`config.mk`:
```
export PLATFORM = asap7
export DESIGN_NAME = data_mem_dump
export DESIGN_NICKNAME = d
export VERILOG_FILES = /design/src/rtl/data_mem_dump.sv
export SDC_FILE = /design/constraint.sdc
export NUM_CORES = 1
export LEC_CHECK = 0
export BUFFER_PORTS_ARGS = -buffer_cell BUFx4_ASAP7_75t_R
export CORE_MARGIN = 1
export CORE_UTILIZATION = 45
export CORNER = BC
export CTS_CLUSTER_DIAMETER = 25
export DETAILED_ROUTE_END_ITERATION = 6
export HOLD_SLACK_MARGIN = 8.0
export PLACE_DENSITY_LB_ADDON = 0.05
export SLEW_MARGIN = 10
export SYNTH_ARGS = -nofsm -noshare
export SYNTH_HDL_FRONTEND = slang
export SYNTH_SLANG_ARGS = --single-unit
```
`constraint.sdc`:
```
# times in ps, capacitances in fF
create_clock -name Clk -period 210 [get_ports Clk]
set_input_delay 31.5 -clock Clk [delete_from_list [all_inputs] [get_ports Clk]]
set_output_delay 31.5 -clock Clk [all_outputs]
set_load 10 [all_outputs]
```
`src/rtl/data_mem_dump.sv`:
```
// Streams a contiguous block of data memory to the UART transmitter, one byte
// per Tx_Start/Tx_Done handshake, MSB byte of each word first.
module data_mem_dump #(
   parameter int addr_bus  = 11,
   parameter int data_size = 16,
   parameter int dump_len  = 16
) (
   input  logic                 Clk,
   input  logic                 Reset,
   input  logic                 Start,
   input  logic [addr_bus-1:0]  Base_Addr,
   output logic                 Mem_Rd,
   output logic [addr_bus-1:0]  Mem_Addr,
   input  logic [data_size-1:0] Mem_Data,
   output logic [7:0]           Tx_Data,
   output logic                 Tx_Start,
   input  logic                 Tx_Done,
   output logic                 Busy,
   output logic                 Done
);

   localparam int BPW = data_size / 8;
   localparam int WW  = addr_bus + 1;
   localparam int BW  = $clog2(BPW + 1);
   localparam logic [WW-1:0] LEN   = WW'(dump_len);
   localparam logic [BW-1:0] BPW_V = BW'(BPW);

   typedef enum logic [2:0] {
      IDLE, READ, LATCH, SEND, WAIT, NEXT, FIN
   } state_t;

   state_t               state;
   logic [addr_bus-1:0]  addr;
   logic [WW-1:0]        words_left;
   logic [BW-1:0]        bytes_left;
   logic [data_size-1:0] shift;
   logic [data_size-1:0] shift_next;

   assign shift_next = shift << 8;

   // Outputs are registered: each transition loads the values the target state presents.
   always_ff @(posedge Clk or negedge Reset) begin
      if (!Reset) begin
         state      <= IDLE;
         addr       <= '0;
         words_left <= '0;
         bytes_left <= '0;
         shift      <= '0;
         Mem_Rd     <= 1'b0;
         Mem_Addr   <= '0;
         Tx_Data    <= '0;
         Tx_Start   <= 1'b0;
         Busy       <= 1'b0;
         Done       <= 1'b0;
      end else begin
         case (state)
            IDLE: begin
               Busy <= 1'b0;
               Done <= 1'b0;
               if (Start) begin
                  addr       <= Base_Addr;
                  words_left <= LEN;
                  Mem_Rd     <= 1'b1;
                  Mem_Addr   <= Base_Addr;
                  Busy       <= 1'b1;
                  state      <= READ;
               end
            end
            READ: begin
               Mem_Rd <= 1'b0;
               state  <= LATCH;
            end
            // Memory data is valid in this cycle, one cycle after the read strobe.
            LATCH: begin
               shift      <= Mem_Data;
               bytes_left <= BPW_V;
               Tx_Data    <= Mem_Data[data_size-1 -: 8];
               Tx_Start   <= 1'b1;
               state      <= SEND;
            end
            SEND: begin
               Tx_Start <= 1'b0;
               state    <= WAIT;
            end
            WAIT: begin
               if (Tx_Done) begin
                  if (bytes_left > BW'(1)) begin
                     shift      <= shift_next;
                     bytes_left <= bytes_left - BW'(1);
                     Tx_Data    <= shift_next[data_size-1 -: 8];
                     Tx_Start   <= 1'b1;
                     state      <= SEND;
                  end else begin
                     state <= NEXT;
                  end
               end
            end
            // Address wraps naturally at the memory size.
            NEXT: begin
               addr       <= addr + addr_bus'(1);
               words_left <= words_left - WW'(1);
               if (words_left == WW'(1)) begin
                  Done  <= 1'b1;
                  state <= FIN;
               end else begin
                  Mem_Rd   <= 1'b1;
                  Mem_Addr <= addr + addr_bus'(1);
                  state    <= READ;
               end
            end
            FIN: begin
               Done  <= 1'b0;
               Busy  <= 1'b0;
               state <= IDLE;
            end
            default: begin
               Mem_Rd   <= 1'b0;
               Tx_Start <= 1'b0;
               Busy     <= 1'b0;
               Done     <= 1'b0;
               state    <= IDLE;
            end
         endcase
      end
   end

endmodule

```
-- Word level (Yosys, flattened, before mapping)
Cells that the tools add are included.
- logic and storage cells: 74
- register bits after elaboration: 59
- output and inout port bits: 23
- $lt $le $gt $ge: 1
- add/sub/neg operators: 3
- multiplexer cells: 30
- equality and inequality tests: 12
- reduce and logical (&&, ||, !) cells: 14
- bitwise operators: 3
- operators with widths (cell ; count):
    11-bit one-hot mux with 2 select lines ; 2
    8-bit 2-to-1 mux ; 4
    8-bit one-hot mux with 2 select lines ; 2
    12-bit one-hot mux with 2 select lines ; 1
    11-bit 2-to-1 mux ; 2
    3-bit one-hot mux with 6 select lines ; 1
    12-bit by 1-bit equality test with 1-bit output, second input constant ; 1
    12-bit 2-to-1 mux ; 1
    3-bit 2-to-1 mux ; 4
    3-bit AND reduction ; 4
    4-bit OR reduction ; 3
    12-bit by 1-bit subtractor with 12-bit output, second input constant ; 1
    11-bit by 1-bit adder with 11-bit output, second input constant ; 1
    2-bit inequality test, second input constant ; 5
    3-bit equality test, second input constant ; 3
    3-bit by 2-bit equality test with 1-bit output, second input constant ; 2
    1-bit 2-to-1 mux ; 6
    1-bit one-hot mux with 3 select lines ; 2
    2-bit AND reduction ; 3
    5-bit OR reduction ; 1
    2-bit 2-to-1 mux ; 2
    1-bit one-hot mux with 2 select lines ; 2
    2-bit one-hot mux with 2 select lines ; 1
    2-bit nonzero test ; 2
    5 further kinds ; 7

-- Longest topological paths before layout
Gate-level depths: netlist (run 1).
- word-level depth: 4
- depth in mapped cells: 7
- gate-level depth less buffers: 4

-- Worst setup path after synthesis (run 1)
Ideal clock, no wire load.
- kind: flip-flop to flip-flop
- from: register words_left[2]
- to: register Mem_Addr[10]
- path buffers: 0
- data arrival time: 158.2 ps
- stages on the path, launching flop included: 5
- setup slack: 36.8 ps
- period minus slack after synthesis: 173.2 ps
- library setup time: 15.0 ps
- required time: 195.0 ps
- cells stage by stage: DFFASRHQNx1 > AND3x4 > AND5x2 > OA21x2 > AO221x1
- longest elaborated chain between the ends: 3
- ends and longest elaborated chain (what ; RTL line ; source):
    start, declared ; 34 ; logic [WW-1:0] words_left;
    start signal, assigned ; 101 ; words_left <= words_left - WW'(1);
    12-bit by 1-bit equality test with 1-bit output ; 102 ; if (words_left == WW'(1)) begin
    2-bit inequality test (no line) ; - ;
    3-bit AND reduction (no line) ; - ;
    end signal, assigned ; 64 ; Mem_Addr <= Base_Addr;
    end signal, assigned ; 107 ; Mem_Addr <= addr + addr_bus'(1);
    end, declared ; 13 ; output logic [addr_bus-1:0] Mem_Addr,
No other way between the ends.
A chain may end at the register's enable or synchronous reset.

-- Worst setup path in the final report (run 1)
- from: register state[1]
- to: register words_left[11]
- longest elaborated chain between the ends: 3
- elaborated cells between the ends (all ways): 6
- classes of those cells: 2 x eq/ne; 1 x mux; 3 x reduce/logical
- ends and longest elaborated chain (what ; RTL line ; source):
    start, declared ; 32 ; state_t state;
    start signal, assigned ; 44 ; state <= IDLE;
    start signal, assigned ; 66 ; state <= READ;
    start signal, assigned ; 71 ; state <= LATCH;
    3-bit equality test or 3-bit zero test (tied branches) ; 56 ; case (state)
    2-bit nonzero test (no line) or 2-bit inequality test (tied branches) ; - ;
    2-bit AND reduction (no line) ; - ;
Several ways; a longest one is shown, not always the timed one.

==> impl_metrics.json, run 1 <==
{
  "cts_setup_buffers": 0,
  "grt_pass1_wl_um": 1650,
  "dr_wl_m3_um": 475,
  "syn_inst": 334,
  "clock_sinks": 59,
  "ys_async_sr_fraction_pct": 100.0,
  "grt_overflow": 0,
  "ant_nets": 0,
  "setup_violations": 0,
  "leakage_uw": 0.02888,
  "cp_max_fo": 15,
  "synth_simple_gate_area_share_pct": 17.31,
  "crit_chain": "INVx5 -> OR5x1 -> OR5x1 -> OAI21x1",
  "synth_comb_area_leader": "compound AO/OA/AOI/OAI gates",
  "crit_slowest_cell": "DFFASRHQNx1",
  "cp.required_ps": 241,
  "combPwrFrac_pct": 58.2,
  "n_antenna_cell": 0,
  "m4WireLength_um": 98,
  "worstPathArrival_ps": 232,
  "yosys_register_bits": 59,
  "syn_to_final_growth_pct": 24.44,
  "first_pass_iters": 4,
  "drv_slew": 0,
  "crit_path_frequent_cell": "OR5x1",
  "grt.busiest_layer": "M2",
  "grt_use_total_pct": 8.534,
  "synth-compound-area-share_pct": 25.68,
  "reg2reg_slack_ps": 9,
  "p_switching_uw": 1183,
  "critical_path_class": "reg -> reg",
  "synthXorXnorAreaFrac_pct": 1.656,
  "detailedRoute.firstIterationViolations": 113,
  "path_buf_inv": 1,
  "clk_path_buf_depth": 2,
  "final_nets": 491,
  "min_period_over_period_pct": 95.80,
  "clkLatencyLatePin_ps": 45,
  "numPortBuffers": 53,
  "drc": 0,
  "slew_headroom_pct": 61.04,
  "design.core.area_um2": 105.8,
  "die_w_um": 12.37,
  "vias_per_cell": 6.733,
  "p_int_uw": 1447,
  "wl_um": 1015,
  "fin_skew_ps": 4.128,
  "critPathTopFamily": "simple AND/OR/NAND/NOR gates",
  "pwr-share-seq_pct": 30.5,
  "hold_class": "in -> async",
  "finalHoldViolations": 0,
  "seq_area_frac_synth_pct": 46.18,
  "fp-row-count": 38,
  "slowest_delay_ps": 66,
  "hpwl_um": 738.4,
  "grt_pass1_vias": 3457,
  "irDropWorstVdd_mv": 15.98,
  "root_buffer": "BUFx2",
  "max_cap_violations": 0,
  "m3_usage_pct": 15.54,
  "numCtsBuffers": 9,
  "initial_core_util_pct": 45.77,
  "outcome": "completed",
  "synth.cell_area_um2": 48.44,
  "cts_max_level": 3,
  "synth_ff_type": "DFFASRHQNx1",
  "startpoint_type": "flip-flop",
  "grt_util_m4_pct": 2.395,
  "syn_area_per_cell_um2": 0.1450,
  "pwr_density_cell_mw_per_mm2": 43630,
  "ys_types": 39,
  "clkSlewWorstSetupHoldPaths_ps": 22,
  "critPathCaptureType": "flip-flop",
  "power_switching_share_pct": 44.96,
  "fin_setup_tns_ps": 0,
  "finish.utilization_pct": 56.96,
  "pwr-share-clk_pct": 11.3,
  "rsz0062_at_grt": "no",
  "die_height_um": 12.37,
  "cts_tree": "built",
  "min_period_ps": 201.2,
  "vias": 3636,
  "dieArea_um2": 153.1,
  "gp_congestion": 0.5496,
  "m2_length_um": 400,
  "ioPinCount": 54,
  "drive_gt1_share_pct": 29.96,
  "tightest_slew_ps": 124.7,
  "routedWlPerCell_um": 1.880,
  "max_freq_ghz": 4.971,
  "grt_start_max_net_pins": 60,
  "yosysWarningCount": 1,
  "final_cell_mix": "DFFASRHQNx1, TIEHIx1, BUFx4",
  "synthAdderAreaFrac_pct": 0,
  "grt_use_m2_pct": 20.90
}
## layout make-up
class                   instances  area (µm²)
fillers                       612       45.55
multi-input cells             199       21.64
repair buffers                 80       7.669
clock inverters                 1     0.07290
flip-flops and latches         59       22.37
tie cells                      59       2.581
clock buffers                  14       1.385
well taps                      76       2.216
inverters                      52       2.347
## sequential cells by signal (all words and copies together) (netlist names)
signal,count
words_left,12
Mem_Addr,11
addr,11
Tx_Data,8
shift,8
state,3
bytes_left,2
Busy,1
Done,1
Mem_Rd,1
Tx_Start,1
## path summary, 6_finish.rpt
check                                         from                          to  cells past startpoint
max                           state[1]$_DFFE_PN0P_  words_left[11]$_DFFE_PN0P_                      4
min                                          Reset      Tx_Data[5]$_DFFE_PN0P_                      2
max reg2reg                   state[1]$_DFFE_PN0P_  words_left[11]$_DFFE_PN0P_                      4
min reg2reg                Mem_Addr[5]$_DFFE_PN0P_     Mem_Addr[5]$_DFFE_PN0P_                      1
max in group asynchronous                    Reset         addr[2]$_DFFE_PN0P_                      2
min in group Clk                       Mem_Data[7]        shift[7]$_DFFE_PN0P_                      3
## cells in the mapped netlist, types with 2 or more instances
cell type,instances,share of area (%)
INVx1,50,4.5
BUFx2,11,1.7
OA31x2,2,0.90
AND4x1,16,3.4
AND3x1,7,1.3
BUFx4f,3,0.72
BUFx3,7,1.3
AOI21x1,6,1.4
AO21x2,2,0.42
AO221x1,13,3.9
OR4x1,4,0.84
AO22x1,3,0.81
OR5x1,5,1.2
OAI21x1,14,3.4
OA211x2,3,0.72
OR2x2,3,0.54
AOI22x1,5,1.5
NAND2x1,10,1.8
OR3x1,18,3.3
AO21x1,36,6.5
XOR2x2,4,1.3
BUFx6f,2,0.60
AND2x2,9,1.6
NOR2x1,7,1.3
OAI22x1,6,1.8
OA21x2,12,2.5
DFFASRHQNx1,59,46
AO32x1,6,1.4
## through the flow
step	cells	area, µm²	total power [µW]	hold slack (ps)	worst slack, ps
finish	540	60.27	2630	6.975	8.825
global route	540	60.27	2724	9.571	3.326
CTS	539	60.19	2637	9.624	6.988
detailed placement	518	58.29	2342	38.51	11.56
global placement	518	58.29	2332	39.14	14.54
floorplan	392	50.97	2060	14.60	36.85
## layer usage
layer	part of all wire (%)	vias to the layer above
M5	3.9	0
M1	-	1378
M3	47	222
M2	39	1984
M7	0	-
M4	9.7	52
M6	0	0
## power by group through the flow
stage / Clock (µW) / Combinational [µW] / Sequential (µW)
floorplan: 0 / 1270 / 786
global placement: 0 / 1520 / 811
detailed placement: 0 / 1530 / 813
CTS: 301 / 1540 / 801
global route: 315 / 1600 / 812
finish: 297 / 1530 / 801
## kinds of logic (layout without fill, tap and decap cells)
| group | count (synthesis) | after routing |
|---|---|---|
| buffers and inverters | 75 | 147 |
| DFF | 59 | 59 |
| and+or+nand+nor | 85 | 85 |
| xor gates and xnor gates | 5 | 5 |
| other | 1 | 59 |
| AOI/OAI and AO/OA | 109 | 109 |
## what timing repair did
action | in CTS | in global routing
hold buffers | 6 | 1
gates resized for setup | 0 | 1
endpoints found under the setup margin | 0 | 1
hold endpoints to repair | 30 | 1
Note: power is estimated with default switching activity, not from simulation.
==> run 2: changes to the inputs <==
--- a/config.mk
+++ b/config.mk
@@ -12,7 +12,7 @@
 export CTS_CLUSTER_DIAMETER = 25
 export DETAILED_ROUTE_END_ITERATION = 6
 export HOLD_SLACK_MARGIN = 8.0
-export PLACE_DENSITY_LB_ADDON = 0.05
+export PLACE_DENSITY = 0.67
 export SLEW_MARGIN = 10
 export SYNTH_ARGS = -nofsm -noshare
 export SYNTH_HDL_FRONTEND = slang
==> impl_metrics.json, run 2 (synthesized netlist as in run 1, its figures left out) <==
{
  "dr_wl_m3_um": 449,
  "max_cap_violations": 0,
  "numPortBuffers": 53,
  "min_path_cells": 3,
  "hold_class": "in -> reg",
  "die_height_um": 12.37,
  "cp_max_fo": 13,
  "gp_congestion": 0.5348,
  "worstPathArrival_ps": 228,
  "numCtsBuffers": 9,
  "drive_gt1_share_pct": 28.67,
  "n_antenna_cell": 0,
  "reg_top3": "words_left x12, Mem_Addr x11, addr x11",
  "irDropWorstVdd_mv": 15.60,
  "min_from": "Tx_Done",
  "grt_overflow": 0,
  "startpoint_type": "flip-flop",
  "design.core.area_um2": 105.8,
  "cts_max_level": 3,
  "final_nets": 487,
  "tightest_slew_ps": 114.5,
  "outcome": "completed",
  "drv_slew": 0,
  "ant_nets": 0,
  "clk_path_buf_depth": 2,
  "wl_um": 981,
  "finalHoldViolations": 0,
  "nFillCells": 594,
  "pwr_density_cell_mw_per_mm2": 42950,
  "fp-row-count": 38,
  "cts_setup_buffers": 0,
  "final_cell_mix": "DFFASRHQNx1, TIEHIx1, BUFx4",
  "largest-register": "words_left",
  "syn_to_final_growth_pct": 23.06,
  "ioPinCount": 54,
  "routed.top_layer": "M5",
  "cp.required_ps": 241,
  "vias_per_cell": 6.932,
  "grt_start_max_net_pins": 60,
  "startpoint": "state[0]$_DFFE_PN0P_",
  "grt_use_total_pct": 8.196,
  "min_to": "state[2]$_DFFE_PN0P_",
  "fin_setup_tns_ps": 0,
  "fin_hold_ws_ps": 13.75,
  "critical_path_class": "reg -> reg",
  "m2_length_um": 380,
  "grt_pass1_wl_um": 1606,
  "fin_skew_ps": 3.599,
  "hpwl_um": 719.8,
  "critPathCaptureType": "flip-flop",
  "vias": 3695,
  "largest_register_ffs": 12,
  "dieArea_um2": 153.1,
  "max_freq_ghz": 5.084,
  "drc": 0,
  "rsz0062_at_grt": "no",
  "routedWlPerCell_um": 1.841,
  "cts_tree": "built",
  "clkLatencyLatePin_ps": 44,
  "min_period_over_period_pct": 93.66,
  "clock_sinks": 59,
  "grt_pass1_vias": 3410,
  "detailedRoute.firstIterationViolations": 195,
  "slew_headroom_pct": 64.22,
  "clkSlewWorstSetupHoldPaths_ps": 19,
  "root_buffer": "BUFx2",
  "first_pass_iters": 4,
  "setup_violations": 0,
  "initial_core_util_pct": 45.77,
  "min_period_ps": 196.7,
  "r2r_cells": 5,
  "r2r-end": "Tx_Data[1]$_DFFE_PN0P_",
  "m4WireLength_um": 106,
  "reg2reg_slack_ps": 13,
  "leakage_uw": 0.02836,
  "die_w_um": 12.37,
  "crit-reg2reg-launch": "state[0]$_DFFE_PN0P_"
}
run 2: cell types whose count changed in the layout (fill, tap and decap cells not counted):
cell	before	now
BUFx3	20	14
BUFx6f	0	2
BUFx8	2	0
INVx3	1	0
OR3x1	17	18
OR3x2	1	0
run 2: metrics by stage:
stage / cells / util (%) / total power, µW / instance area (µm²) / worst slack, ps
2_1_floorplan: 392 / - / 2060 / 50.97 / 36.85
3_3_place_gp: 514 / 54.86 / 2318 / 58.06 / 18.93
3_5_place_dp: 514 / 54.86 / 2328 / 58.06 / 18.06
4_1_cts: 532 / 56.26 / 2565 / 59.53 / 14.55
5_1_grt: 533 / 56.32 / 2648 / 59.60 / 8.583
6_report: 533 / 56.32 / 2560 / 59.60 / 13.32
run 2: final cells by class:
type / instances / area, µm² / share of cell area (%)
Inverter: 52 / 2.347 / 3.938
Clock buffer: 12 / 1.035 / 1.737
Sequential cell: 59 / 22.37 / 37.52
Tap cell: 76 / 2.216 / 3.718
Timing Repair Buffer: 76 / 7.436 / 12.48
Tie cell: 59 / 2.581 / 4.330
Multi-Input combinational cell: 199 / 21.62 / 36.28
run 2: metal layers:
layer / vias to the layer above / track usage (%)
M4: 50 / 2.421
M1: 1367 / -
M3: 253 / 14.61
M7: - / 0
M5: 0 / 3.566
M2: 2025 / 20.15
M6: 0 / 0
run 2: critical path, stage by stage, from the launching register on:
cell and delay [ps]:
DFFASRHQNx1 65, BUFx3 32, NAND2x1 30, OR3x1 21, AO221x1 19, OA21x2 16
run 2: worst max path at each step:
stage	end	slack (ps)	cells after the start
global placement	Tx_Data[0]$_DFFE_PN0P_	19	5
global route	Tx_Data[1]$_DFFE_PN0P_	9	5
CTS	Mem_Addr[10]$_DFFE_PN0P_	15	5
floorplan	Mem_Addr[10]$_DFFE_PN0P_	37	4
detailed placement	Tx_Data[1]$_DFFE_PN0P_	18	5
finish	Tx_Data[1]$_DFFE_PN0P_	13	5
run 2: power by group:
group / switching (µW) / internal, µW
Sequential: 128 / 660
Clock: 138 / 101
Combinational: 901 / 632
Total: 1170 / 1390
run 2: repair_timing:
| action | in CTS | in global routing |
|---|---|---|
| gates resized for setup | 0 | 0 |
| hold buffers | 6 | 1 |
| hold endpoints to repair | 21 | 4 |
==> run 3: changes to the inputs <==
--- a/config.mk
+++ b/config.mk
@@ -11,6 +11,7 @@
 export CORNER = BC
 export CTS_CLUSTER_DIAMETER = 25
 export DETAILED_ROUTE_END_ITERATION = 6
+export GPL_TIMING_DRIVEN = 0
 export HOLD_SLACK_MARGIN = 8.0
 export PLACE_DENSITY = 0.67
 export SLEW_MARGIN = 10
==> impl_metrics.json, run 3 (synthesized netlist as in run 1, its figures left out) <==
{
  "max_cap_violations": 0,
  "detailedRoute.firstIterationViolations": 126,
  "grt_use_total_pct": 8.426,
  "cp_max_fo": 10,
  "clkLatencyLatePin_ps": 45,
  "design.core.area_um2": 105.8,
  "vias": 3657,
  "numPortBuffers": 53,
  "dieArea_um2": 153.1,
  "pwr-share-clk_pct": 11.4,
  "clkSlewWorstSetupHoldPaths_ps": 22,
  "gp_congestion": 0.5417,
  "finalHoldViolations": 0,
  "syn_to_final_growth_pct": 24.98,
  "dr_wl_m3_um": 476,
  "p_int_uw": 1458,
  "cts_tree": "built",
  "power_switching_share_pct": 44.88,
  "fin_setup_tns_ps": 0,
  "die_height_um": 12.37,
  "grt_overflow": 0,
  "initial_core_util_pct": 45.77,
  "vias_per_cell": 6.747,
  "pwr-share-seq_pct": 29.8,
  "nFillCells": 608,
  "fin_skew_ps": 3.149,
  "drive_gt1_share_pct": 30.04,
  "hpwl_um": 727.8,
  "grt_pass1_vias": 3444,
  "root_buffer": "BUFx2",
  "ant_nets": 0,
  "ioPinCount": 54,
  "first_pass_iters": 4,
  "largest_register_ffs": 12,
  "combPwrFrac_pct": 58.8,
  "final_nets": 493,
  "drc": 0,
  "grt_start_max_net_pins": 60,
  "hold_class": "in -> async",
  "reg_top3": "words_left x12, Mem_Addr x11, addr x11",
  "m4WireLength_um": 87,
  "startpoint_type": "flip-flop",
  "largest-register": "words_left",
  "cts_setup_buffers": 0,
  "final_cell_mix": "DFFASRHQNx1, TIEHIx1, BUFx4",
  "setup_violations": 0,
  "tightest_slew_ps": 143.7,
  "pwr_density_cell_mw_per_mm2": 43680,
  "die_w_um": 12.37,
  "m2_length_um": 404,
  "max_freq_ghz": 5.189,
  "critPathCaptureType": "flip-flop",
  "fin_hold_ws_ps": 6.593,
  "slew_headroom_pct": 55.08,
  "cts_max_level": 3,
  "rsz0062_at_grt": "no",
  "outcome": "completed",
  "numCtsBuffers": 9,
  "grt_pass1_wl_um": 1645,
  "fp-row-count": 38,
  "min_period_over_period_pct": 91.77,
  "clk_path_buf_depth": 2,
  "drv_slew": 0,
  "clock_sinks": 59,
  "min_period_ps": 192.7,
  "wl_um": 1010,
  "critical_path_class": "reg -> reg",
  "worstPathArrival_ps": 223,
  "irDropWorstVdd_mv": 19.23,
  "n_antenna_cell": 0,
  "cp.required_ps": 240,
  "routedWlPerCell_um": 1.863,
  "leakage_uw": 0.02915,
  "p_switching_uw": 1187
}
[run 3: changes by cell type in the layout (fill, tap and decap cells not counted)]
cell / before / now
INVx3: 0 / 1
BUFx8: 0 / 4
BUFx12: 1 / 0
BUFx3: 14 / 7
BUFx4f: 0 / 3
BUFx2: 18 / 27
[run 3: cell type report]
class	count	area (µm²)	share of cell area (%)
flip-flops and latches	59	22.37	36.95
multi-input cells	199	21.62	35.72
repair buffers	59	5.847	9.658
tie cells	59	2.581	4.263
inverters	52	2.347	3.878
well taps	76	2.216	3.661
plain buffers	23	2.056	3.396
clock buffers	14	1.429	2.360
clock inverters	1	0.07290	0.1204
[run 3: worst max-delay path, cell delays in order (launching register included)]
cell         delay [ps]
DFFASRHQNx1          52
BUFx6f               20
AND4x1               25
BUFx3                22
BUFx4f               24
AOI22x1              16
OAI22x1              15
[run 3: routing by layer]
layer	GRT usage, %	up-vias	part of all wire, %
M4	2.342	51	8.6
M5	3.157	0	4.2
M6	0	0	0
M1	-	1382	-
M7	0	-	0
M3	15.52	223	47
M2	20.68	2001	40
[run 3: path summary, 6_finish.rpt]
path / from / end / slack [ps] / cells after the start
max reg2reg: state[2]$_DFFE_PN0P_ / Mem_Addr[3]$_DFFE_PN0P_ / 17 / 6
min: Reset / Tx_Data[5]$_DFFE_PN0P_ / 7 / 2
min in group Clk: Tx_Done / state[2]$_DFFE_PN0P_ / 12 / 3
max: state[2]$_DFFE_PN0P_ / Mem_Addr[3]$_DFFE_PN0P_ / 17 / 6
max in group asynchronous: Reset / shift[4]$_DFFE_PN0P_ / 156 / 2
min reg2reg: Mem_Addr[3]$_DFFE_PN0P_ / Mem_Addr[3]$_DFFE_PN0P_ / 39 / 1
[run 3: stage by stage]
| stage | instances | utilization (%) | power [µW] | setup WS, ps | area (µm²) |
|---|---|---|---|---|---|
| final | 542 | 57.21 | 2644 | 17.29 | 60.54 |
| after global routing | 542 | 57.21 | 2734 | 12.96 | 60.54 |
| after CTS | 542 | 57.21 | 2649 | 19.34 | 60.54 |
| after detailed placement | 521 | 55.37 | 2353 | 22.37 | 58.60 |
| after global placement | 521 | 55.37 | 2341 | 23.63 | 58.60 |
| after floorplan | 392 | - | 2060 | 36.85 | 50.97 |
[run 3: power by group through the flow]
stage               clock (µW)  combinational (µW)  sequential (µW)
floorplan                    0                1270              786
global placement             0                1540              798
detailed placement           0                1550              802
CTS                        303                1560              789
global route               320                1610              801
finish                     301                1550              789
[run 3: what timing repair did]
action	in CTS	in global routing
resized for setup	0	0
hold buffers	6	0
endpoints found under the setup margin	0	0
endpoints found under the hold margin	22	0
